`src/rtl/nw_pkg.sv`:
```
// Shared Needleman-Wunsch definitions: symbol codes, stream terminators, loader states.
package nw_pkg;
    localparam logic [2:0] SYM_A = 3'd1;
    localparam logic [2:0] SYM_C = 3'd2;
    localparam logic [2:0] SYM_G = 3'd3;
    localparam logic [2:0] SYM_T = 3'd4;

    localparam logic [7:0] CHR_SEP = 8'h3B;
    localparam logic [7:0] CHR_EOL = 8'h0A;

    typedef enum logic [2:0] {
        ST_IDLE,
        ST_LOAD_A,
        ST_LOAD_B,
        ST_DONE,
        ST_ERR
    } loader_state_e;
endpackage

```
`src/rtl/sym_encoder.sv`:
```
// Combinational ASCII-to-symbol encoder with character class flags.
// SEQ_LOADER_LOWERCASE_EN: also accept a/c/g/t as their uppercase forms.
module sym_encoder
    import nw_pkg::*;
(
    input  logic [7:0] char_in,
    output logic [2:0] sym,
    output logic       is_sym,
    output logic       is_sep,
    output logic       is_eol,
    output logic       is_illegal
);
    logic [7:0] ch_up;

    always_comb begin
`ifdef SEQ_LOADER_LOWERCASE_EN
        // Folding to uppercase is safe: only the four letters survive the case below.
        ch_up = (char_in >= 8'h61 && char_in <= 8'h7A) ? (char_in & 8'hDF) : char_in;
`else
        ch_up = char_in;
`endif
        sym = 3'd0;
        case (ch_up)
            8'h41:   sym = SYM_A;
            8'h43:   sym = SYM_C;
            8'h47:   sym = SYM_G;
            8'h54:   sym = SYM_T;
            default: sym = 3'd0;
        endcase
        is_sym     = (sym != 3'd0);
        is_sep     = (char_in == CHR_SEP);
        is_eol     = (char_in == CHR_EOL);
        is_illegal = !(is_sym || is_sep || is_eol);
    end
endmodule

```
`src/rtl/seq_loader.sv`:
```
// Loads sequence A (';'-terminated) then B ('\n'-terminated) into the sequence RAMs.
// Lowercase input is accepted when SEQ_LOADER_LOWERCASE_EN is defined (see sym_encoder).
module seq_loader
    import nw_pkg::*;
#(
    parameter int N       = 128,
    parameter int BitAddr = $clog2(N + 1)
) (
    input  logic             clk,
    input  logic             rst,
    input  logic             start,
    input  logic [7:0]       char_in,
    input  logic             char_valid,
    output logic             char_ready,
    output logic [2:0]       din_ram,
    output logic             en_ram,
    output logic             weA,
    output logic             weB,
    output logic [BitAddr:0] addr_dinA,
    output logic [BitAddr:0] addr_dinB,
    output logic [BitAddr:0] len_a,
    output logic [BitAddr:0] len_b,
    output logic             load_done,
    output logic             load_err
);
    localparam logic [BitAddr:0] LEN_MAX = (BitAddr + 1)'(N);
    localparam logic [BitAddr:0] LEN_ONE = (BitAddr + 1)'(1);

    loader_state_e    state_q;
    logic [2:0]       din_q;
    logic             en_q, we_a_q, we_b_q;
    logic [BitAddr:0] addr_a_q, addr_b_q, len_a_q, len_b_q;
    logic             done_q, err_q;

    logic [2:0] sym;
    logic       is_sym, is_sep, is_eol, is_illegal;

    sym_encoder u_enc (
        .char_in    (char_in),
        .sym        (sym),
        .is_sym     (is_sym),
        .is_sep     (is_sep),
        .is_eol     (is_eol),
        .is_illegal (is_illegal)
    );

    always_ff @(posedge clk) begin
        if (!rst) begin
            state_q  <= ST_IDLE;
            din_q    <= '0;
            en_q     <= 1'b0;
            we_a_q   <= 1'b0;
            we_b_q   <= 1'b0;
            addr_a_q <= '0;
            addr_b_q <= '0;
            len_a_q  <= '0;
            len_b_q  <= '0;
            done_q   <= 1'b0;
            err_q    <= 1'b0;
        end else begin
            en_q   <= 1'b0;
            we_a_q <= 1'b0;
            we_b_q <= 1'b0;
            case (state_q)
                ST_LOAD_A: begin
                    if (char_valid) begin
                        if (is_sym) begin
                            if (len_a_q == LEN_MAX) begin
                                state_q <= ST_ERR;
                                err_q   <= 1'b1;
                            end else begin
                                len_a_q  <= len_a_q + LEN_ONE;
                                addr_a_q <= len_a_q + LEN_ONE;
                                din_q    <= sym;
                                en_q     <= 1'b1;
                                we_a_q   <= 1'b1;
                            end
                        end else if (is_illegal || is_eol || len_a_q == '0) begin
                            state_q <= ST_ERR;
                            err_q   <= 1'b1;
                        end else begin
                            state_q <= ST_LOAD_B;
                        end
                    end
                end
                ST_LOAD_B: begin
                    if (char_valid) begin
                        if (is_sym) begin
                            if (len_b_q == LEN_MAX) begin
                                state_q <= ST_ERR;
                                err_q   <= 1'b1;
                            end else begin
                                len_b_q  <= len_b_q + LEN_ONE;
                                addr_b_q <= len_b_q + LEN_ONE;
                                din_q    <= sym;
                                en_q     <= 1'b1;
                                we_b_q   <= 1'b1;
                            end
                        end else if (is_illegal || is_sep || len_b_q == '0) begin
                            state_q <= ST_ERR;
                            err_q   <= 1'b1;
                        end else begin
                            state_q <= ST_DONE;
                            done_q  <= 1'b1;
                        end
                    end
                end
                default: begin
                    // IDLE, DONE and ERR all restart the same way.
                    if (start) begin
                        state_q <= ST_LOAD_A;
                        len_a_q <= '0;
                        len_b_q <= '0;
                        done_q  <= 1'b0;
                        err_q   <= 1'b0;
                    end
                end
            endcase
        end
    end

    assign char_ready = (state_q == ST_LOAD_A) || (state_q == ST_LOAD_B);
    assign din_ram    = din_q;
    assign en_ram     = en_q;
    assign weA        = we_a_q;
    assign weB        = we_b_q;
    assign addr_dinA  = addr_a_q;
    assign addr_dinB  = addr_b_q;
    assign len_a      = len_a_q;
    assign len_b      = len_b_q;
    assign load_done  = done_q;
    assign load_err   = err_q;
endmodule

```
`config.mk`:
```
export PLATFORM = asap7
export DESIGN_NAME = seq_loader
export DESIGN_NICKNAME = d
export VERILOG_FILES = /design/src/rtl/nw_pkg.sv /design/src/rtl/sym_encoder.sv /design/src/rtl/seq_loader.sv
export SDC_FILE = /design/constraint.sdc
export NUM_CORES = 1
export LEC_CHECK = 0
export ABC_AREA = 1
export BUFFER_PORTS_ARGS = -buffer_cell BUFx2_ASAP7_75t_R
export CAP_MARGIN = 20
export CELL_PAD_IN_SITES_DETAIL_PLACEMENT = 0
export CELL_PAD_IN_SITES_GLOBAL_PLACEMENT = 1
export CORE_MARGIN = 1
export CORE_UTILIZATION = 45
export CORNER = WC
export CTS_BUF_LIST = BUFx2_ASAP7_75t_R BUFx4_ASAP7_75t_R BUFx8_ASAP7_75t_R
export DETAILED_ROUTE_END_ITERATION = 6
export GPL_TIMING_DRIVEN = 1
export PLACE_DENSITY = 0.85
export SLEW_MARGIN = 20
export SYNTH_ARGS = -nofsm -noshare
export SYNTH_HDL_FRONTEND = slang
export SYNTH_HIERARCHICAL = 1
export SYNTH_MINIMUM_KEEP_SIZE = 0
export SYNTH_SLANG_ARGS = --single-unit
```
`constraint.sdc`:
```
# times in ps, capacitances in fF
create_clock -name clk -period 540 [get_ports clk]
set_input_delay 108 -clock clk [delete_from_list [all_inputs] [get_ports clk]]
set_output_delay 108 -clock clk [all_outputs]
set_load 0.5 [all_outputs]
```
==> impl_metrics.csv, run 1 <==
group,metric,value,unit
setup_path,end_kind,"output pin",
route,wl_m2,280,um
run_status,status,"finished, final reports clean",
setup_path,path_cells,"INVx2 -> AND3x1 -> NOR2x2 -> INVx1 -> BUFx2",
synthesis,syn_avg_cell_area,0.125,um2
timing,fin_skew,9.58,ps
route,wl_per_cell,1.44,um
floorplan,io_pins,57,
synthesis,ys_types,30,
setup_path,cp_max_fo,6,
clock_tree,ctsHtreeMaxLevel,2,
placement,io_buffers,56,
clock_tree,postCtsHoldBufs,0,
layout,layout.nets,398,
layout,drive_gt1_share,37.7,%
flow_run,drv_cap,0,
clock_tree,cts.sinks,47,
layout,antenna_cells,0,
timing,finalSetupTns,0,ps
synthesis,synth_compound_area_share,20.4,%
clock_tree,cts_root_buffer,"BUFx2",
route,totalWireLength,654,um
clock_tree,cts_tree,"done",
synthesis,synth_common_cells,"51 x INVx1, 47 x DFFHQNx1, 47 x NAND2x1",
global_routing,grt_max_degree,18,
floorplan,fp.dieArea,133,um2
floorplan,rows,34,
route,drc,0,
timing,rsz0062_at_grt,"false",
route,routed_via_density,5.73,
synthesis,yosysSeqAreaShare,33.6,%
timing,setup_slack,50.9,ps
power,ir_drop,1.47,mV
setup_path,cp_slowest_cell,"DFFHQNx1",
timing,final-hold-violation-count,0,
synthesis,synth.top_cell.area_share,33.6,%
synthesis,synth_area_leader_cell,"DFFHQNx1",
clock_tree,clk_latency,83,ps
setup_path,slowest_delay,99,ps
timing,period_minus_slack,489,ps
synthesis,synth-seq-cells,47,
synthesis,yosysWarnings,33,
timing,clock.fmax,2040,MHz
setup_path,cp-start-kind,"flop",
setup_path,required,432,ps
synthesis,synth_area_leaders,"DFFHQNx1 34%, NAND2x1 10%, AOI21x1 9.7%",
route,wl_m3,304,um
global_routing,overflow,0,
clock_tree,cts_buffers,5,
floorplan,coreArea,86.8,um2
floorplan,initial_core_util,47.0,%
power,p_per_area,3570,mW/mm2
timing,maxSlewViolCount,0,
route,drtAntennaViolNets,0,
synthesis,synthSimpleGateAreaFrac,32.2,%
min_path,worst_hold_path_type,"in -> reg",
synthesis,ys_async_sr_fraction,0,%
timing,fin_crit_sh,90.6,%
route,first_iter_violations,30,
clock_tree,cts_setup_buffers,0,
floorplan,die_y,11.5,um
setup_path,cp_data_arrival_time,381,ps
timing,setup_viol,0,
power,leakage,646,nW
synthesis,syn-cell-area,40.8,um2
clock_tree,clkTransAtPathRegs,67,ps
route,m4_length,39,um
placement,hpwl,526,um
route,first_pass_iters,2,
synthesis,synthAdderAreaFrac,0,%
global_routing,grt_pass1_wl,1130,um
synthesis,synth.most_common_cell,"INVx1",
global_routing,grt_pass1_vias,2514,
layout,area_delta_synth_final,15.2,%
placement,place_worst_setup_slack,10.4,ps
setup_path,path_class,"reg -> out",
synthesis,syn_inst,327,
synthesis,synth_comb_area_leader,"simple AND/OR/NAND/NOR gates",
timing,worstMarginPinSlew,130,ps
clock_tree,clockBufferDepth,2,
clock_tree,postCtsResizedCells,0,
timing,relSlewSlack,59.5,%
placement,globalplace.congestion,0.535,
synthesis,synth_ff_type,"DFFHQNx1",
synthesis,syn-num-nets,339,
global_routing,grt_usage,6.31,%
route,vias,2605,
synthesis,synthXorXnorAreaFrac,3.93,%
floorplan,die_x,11.5,um
==> through the flow <==
stage,instances,power (mW),utilization (%),cell area (um2),hold slack (ps)
after global placement,447,0.128,53.2,46.2,78.1
final,455,0.168,54.2,47.0,58.5
after detailed placement,447,0.128,53.2,46.2,78.7
after CTS,455,0.169,54.2,47.0,58.1
after global routing,455,0.173,54.2,47.0,52.6
after floorplan,327,0.122,-,40.8,75.7
==> metal layers <==
metal	GRT usage, %	share of wire, %
M7	0	0
M6	0	0
M5	2.26	4.4
M4	2.15	6.0
M3	11.8	46
M2	14.7	43
==> registers in the layout, summed over array words and instances, names as in the netlist <==
signal     flops
addr_dinA      9
addr_dinB      9
din_ram        3
en_ram         1
len_a          9
len_b          9
load_done      1
load_err       1
state_q        3
weA            1
weB            1
==> power breakdown <==
group | total [mW] | switching, mW | leakage, nW | internal [mW]
Sequential | 0.0856 | 0.00146 | 118 | 0.0840
Clock | 0.0435 | 0.0255 | 12.7 | 0.0180
Combinational | 0.0385 | 0.0253 | 515 | 0.0127
Total | 0.168 | 0.0523 | 646 | 0.115
==> kinds of logic (layout without fill, tap and decap cells) <==
| family | Yosys count | in the layout |
|---|---|---|
| xor gates and xnor gates | 10 | 10 |
| and+or+nand+nor | 125 | 125 |
| DFF | 47 | 47 |
| AOI/OAI and AO/OA | 74 | 74 |
| buffers and inverters | 71 | 131 |
==> final timing paths <==
path / start / to / slack [ps] / depth (start not counted)
setup / recovery: state_q[1] / char_ready / 51 / 5
hold / removal: start / load_done / 59 / 3
setup reg to reg: state_q[1] / len_a[7] / 86 / 9
hold reg to reg: load_err / load_err / 77 / 1
==> layout by cell type, fill, tap and decap left out <==
master	Yosys	layout
NOR2x1	27	27
OA21x2	26	26
AND2x4	2	2
NAND2x1	47	47
AND2x2	8	8
NAND3x1	6	6
DFFHQNx1	47	47
OR3x1	4	4
NOR2x2	8	8
OR2x6	1	1
INVx2	8	9
INVx4	2	3
AO21x1	3	3
OAI22x1	1	1
OAI21x1	7	7
BUFx2	4	64
AO21x2	1	1
AOI22x1	1	1
AOI21x1	34	34
AND4x1	2	2
INVx1	51	50
INVx3	1	1
AO31x2	1	1
NAND2x2	8	8
NOR3x1	8	8
XOR2x2	10	10
BUFx8	0	2
AND3x1	4	4
BUFx3	1	2
==> critical path: cells and delay by family, from the launching register on <==
family / cells / cell delay (ps)
and+or+nand+nor: 2 / 130
buffers and inverters: 3 / 67
DFF: 1 / 99
==> area by class of cell <==
type	instances	area [um2]
repair buffers	61	4.48
multi-input cells	209	23.1
clock buffers	7	0.714
well taps	68	1.98
fillers	488	39.8
flip-flops and latches	47	13.7
clock inverters	1	0.0875
inverters	62	2.96
No activity file was read; power rests on OpenSTA's default activity.
==> run 2: changes to the inputs <==
Settings changed: CELL_PAD_IN_SITES_DETAIL_PLACEMENT 0 to default, CELL_PAD_IN_SITES_GLOBAL_PLACEMENT 1 to default, CORE_UTILIZATION 45 to 55, PLACE_DENSITY 0.85 to 0.82.
==> run 2 against run 1 <==
Final cell count down 1.5%. Critical endpoint unchanged. Final area about the same. Highest routed layer unchanged. Clock power decreased by 15%. Sequential power is essentially flat. Global-route usage up 1.0 points. Total power is 3.6% lower. Register-to-register slack is essentially flat. Clock-buffer cell count is 1 lower. Utilization increased by 12 points. Critical path depth did not move. Critical path type unchanged. Sequential share of layout area is essentially flat. First-iteration DRC count rose by 23%.
==> impl_metrics.csv, run 2 (same netlist as run 1, synthesis figures left out) <==
group,metric,value,unit
run_status,status,"finished, final reports clean",
global_routing,grt_max_degree,37,
setup_path,cp_max_fo,6,
route,top_layer,"M5",
clock_tree,cts_setup_buffers,0,
power,ir_drop,1.19,mV
clock_tree,postCtsResizedCells,0,
setup_path,cp-start-kind,"flop",
clock_tree,cts_root_buffer,"BUFx2",
clock_tree,postCtsHoldBufs,0,
setup_path,slowest_delay,100,ps
timing,fin_skew,10.5,ps
route,drtAntennaViolNets,0,
layout,layout_commonest_cell,"BUFx2",
route,totalWireLength,657,um
timing,finalSetupTns,0,ps
floorplan,die_y,10.6,um
route,wl_m3,307,um
layout,area_delta_synth_final,15.2,%
route,first_iter_violations,37,
power,p_per_area,3440,mW/mm2
power,leakage,652,nW
global_routing,overflow,0,
clock_tree,cts.sinks,47,
global_routing,grt_pass1_wl,1090,um
route,routed_via_density,5.92,
floorplan,rows,31,
clock_tree,clkTransAtPathRegs,66,ps
timing,worstMarginPinSlew,126,ps
placement,hpwl,509,um
setup_path,path_cells,"INVx2 -> AND3x1 -> NOR2x2 -> INVx1 -> BUFx2",
setup_path,cp_data_arrival_time,379,ps
timing,period_minus_slack,487,ps
route,wl_m2,271,um
placement,globalplace.congestion,0.556,
floorplan,fp.dieArea,113,um2
layout,fin_area,47.0,um2
floorplan,io_pins,57,
setup_path,path_class,"reg -> out",
layout,fillCellCount,386,
layout,multi_input_area,23.1,um2
layout,drive_gt1_share,37.6,%
layout,layout.nets,398,
timing,rsz0062_at_grt,"false",
floorplan,coreArea,71.4,um2
global_routing,grt_pass1_vias,2563,
clock_tree,clockBufferDepth,2,
setup_path,end_kind,"output pin",
placement,dpl-instance-area,45.9,um2
clock_tree,cts_tree,"done",
flow_run,drv_cap,0,
timing,clock.fmax,2050,MHz
timing,fin_crit_sh,90.3,%
layout,antenna_cells,0,
clock_tree,ctsHtreeMaxLevel,2,
layout,most-common-layout-cells,"62 x BUFx2, 50 x INVx1, 47 x NAND2x1, 47 x DFFHQNx1, 34 x AOI21x1",
placement,io_buffers,56,
setup_path,required,432,ps
timing,final-hold-violation-count,0,
setup_path,cp_slowest_cell,"DFFHQNx1",
layout,regArea,13.7,um2
route,vias,2653,
route,drc,0,
timing,maxSlewViolCount,0,
route,wl_per_cell,1.47,um
setup_path,path_delay_family,"simple AND/OR/NAND/NOR gates",
floorplan,die_x,10.6,um
floorplan,initial_core_util,57.1,%
min_path,worst_hold_path_type,"in -> reg",
timing,relSlewSlack,60.7,%
clock_tree,cts_buffers,5,
route,first_pass_iters,3,
setup_path,worst-path-buf-inv,3,
timing,setup_viol,0,
global_routing,grt_usage,7.30,%
clock_tree,clk_latency,84,ps
route,m4_length,45,um
## run 2: cell count changes in the layout (fill, tap and decap cells not counted)
cell     previous run  this run
BUFx2              64        62
BUFx12              0         1
BUFx12f             0         1
BUFx8               2         1
INVx3               1         2
INVx4               3         2
## run 2: metal layers
layer	global-route usage, %	vias up
M1	-	1129
M2	16.4	1376
M3	13.9	109
M4	2.39	39
M5	3.10	0
M6	0	0
M7	0	-
## run 2: worst register-to-register path, stage by stage, from the launching register on
cell and delay (ps):
DFFHQNx1 100, INVx2 21, AND3x1 86, NOR2x2 42, NAND2x2 36, AND2x2 40
NOR2x1 25, INVx3 35, NAND2x1 23, AOI21x1 19
## run 2: report_power, final
| group | switching, mW | internal, mW |
|---|---|---|
| logic | 0.0255 | 0.0132 |
| clock network | 0.0241 | 0.0127 |
| registers | 0.00146 | 0.0840 |
| total | 0.0510 | 0.110 |
## run 2: worst paths after layout
check | startpoint | endpoint | slack [ps] | cells past startpoint
setup / recovery | state_q[1] | char_ready | 53 | 5
hold / removal | start | load_err | 61 | 4
setup reg to reg | state_q[1] | len_a[1] | 87 | 9
hold reg to reg | load_err | load_err | 76 | 1
## run 2: final cells by class
type                    instances  area share (%)
well taps                      62            3.85
repair buffers                 61            10.3
clock inverters                 1           0.124
flip-flops and latches         47            29.2
inverters                      62            6.33
multi-input cells             209            49.1
clock buffers                   6            1.15
## run 2: per-stage QoR
| stage | util [%] | hold slack, ps | cells | power (mW) | setup WS [ps] |
|---|---|---|---|---|---|
| floorplan | - | 75.7 | 327 | 0.122 | 56.4 |
| global placement | 64.2 | 78.0 | 439 | 0.127 | 21.5 |
| detailed placement | 64.2 | 78.8 | 439 | 0.128 | 12.0 |
| CTS | 65.1 | 61.8 | 446 | 0.161 | 51.5 |
| global route | 65.8 | 57.3 | 448 | 0.166 | 36.4 |
| finish | 65.8 | 61.1 | 448 | 0.162 | 52.6 |
==> run 3: changes to the inputs <==
Clock period 540 ps to 556 ps, I/O delays scaled along.
==> run 3 against run 2 <==
Sequential share of layout area rose by 0.22 points. Die area is the same. Non-clock buffer count down 1. Via count rose by 3.1%. Combinational power decreased by 4%.
==> impl_metrics.csv, run 3 (same netlist as run 1, synthesis figures left out) <==
group,metric,value,unit
route,drc,0,
timing,clock.fmax,2050,MHz
layout,regArea,13.7,um2
route,wl_per_cell,1.46,um
placement,globalplace.congestion,0.541,
placement,place_worst_setup_slack,31.4,ps
setup_path,worstReg2RegStart,"state_q[1]",
route,first_iter_violations,26,
setup_path,startpoint,"state_q[0]",
route,routed_via_density,6.11,
run_status,status,"finished, final reports clean",
clock_tree,clk_latency,84,ps
setup_path,path_class,"reg -> out",
min_path,hold_start,"start",
route,drtAntennaViolNets,0,
layout,area_delta_synth_final,14.3,%
clock_tree,cts.sinks,47,
floorplan,initial_core_util,57.1,%
clock_tree,postCtsHoldBufs,0,
timing,rsz0062_at_grt,"false",
floorplan,die_y,10.6,um
floorplan,coreArea,71.4,um2
timing,fin_hold_ws,61.8,ps
layout,drive_gt1_share,37.6,%
global_routing,overflow,0,
setup_path,cp_data_arrival_time,377,ps
timing,worstMarginPinSlew,241,ps
timing,relSlewSlack,24.8,%
floorplan,io_pins,57,
min_path,worst_hold_path_type,"in -> reg",
flow_run,drv_cap,0,
power,leakage,644,nW
timing,period_minus_slack,488,ps
timing,setup_slack,67.7,ps
setup_path,end_kind,"output pin",
route,first_pass_iters,3,
min_path,hold_depth,3,
clock_tree,clockBufferDepth,2,
layout,layout.nets,397,
setup_path,cp_max_fo,6,
timing,setup_viol,0,
setup_path,reg2regPathDepth,10,
timing,finalSetupTns,0,ps
layout,antenna_cells,0,
clock_tree,cts_setup_buffers,0,
timing,fin_skew,9.85,ps
clock_tree,cts_tree,"done",
floorplan,die_x,10.6,um
clock_tree,postCtsResizedCells,0,
global_routing,grt_max_degree,37,
timing,maxSlewViolCount,0,
global_routing,grt_usage,7.43,%
clock_tree,ctsHtreeMaxLevel,2,
route,totalWireLength,655,um
floorplan,fp.dieArea,113,um2
floorplan,rows,31,
timing,fin_crit_sh,87.8,%
route,vias,2736,
layout,multi_input_area,23.1,um2
layout,fillCellCount,401,
setup_path,required,445,ps
clock_tree,clkTransAtPathRegs,67,ps
layout,layout_commonest_cell,"BUFx2",
clock_tree,cts_root_buffer,"BUFx2",
global_routing,grt_pass1_vias,2614,
placement,hpwl,517,um
setup_path,cp-start-kind,"flop",
timing,final-hold-violation-count,0,
power,p_per_area,3390,mW/mm2
power,ir_drop,1.26,mV
clock_tree,cts_buffers,5,
layout,most-common-layout-cells,"63 x BUFx2, 50 x INVx1, 47 x NAND2x1, 47 x DFFHQNx1, 34 x AOI21x1",
placement,io_buffers,56,
global_routing,grt_pass1_wl,1110,um
run 3: through the flow:
step / utilization, % / total power, mW / std cells / cell area [um2]
floorplan: - / 0.119 / 327 / 40.8
global placement: 64.3 / 0.124 / 440 / 45.9
detailed placement: 64.3 / 0.124 / 440 / 45.9
CTS: 65.3 / 0.159 / 448 / 46.6
global route: 65.3 / 0.164 / 448 / 46.6
finish: 65.3 / 0.158 / 448 / 46.6
run 3: critical path, cell delays in order (launching register included):
cell and delay (ps):
DFFHQNx1 104, INVx1 20, AND3x1 80, NOR2x2 43
INVx1 19, BUFx2 27
run 3: where the power goes:
group | internal, mW | switching (mW) | total (mW)
registers | 0.0816 | 0.00139 | 0.0831
logic | 0.0124 | 0.0247 | 0.0376
clock network | 0.0130 | 0.0245 | 0.0375
total | 0.107 | 0.0505 | 0.158
run 3: metal layers:
metal	vias up	track usage, %	wire length [um]
M1	1128	-	-
M5	0	2.76	29
M7	-	0	0
M3	124	14.6	307
M4	37	2.65	56
M6	0	0	0
M2	1447	16.3	262
run 3: layout make-up:
cell class	count	area share, %
multi-input cells	209	49.5
flip-flops and latches	47	29.4
repair buffers	60	9.45
inverters	62	6.38
well taps	62	3.88
clock buffers	6	1.16
clock inverters	2	0.282
run 3: path summary, 6_finish.rpt:
path / to / slack, ps
min reg2reg: load_err / 77
min: load_done / 62
max: char_ready / 68
max reg2reg: addr_dinB[1] / 102
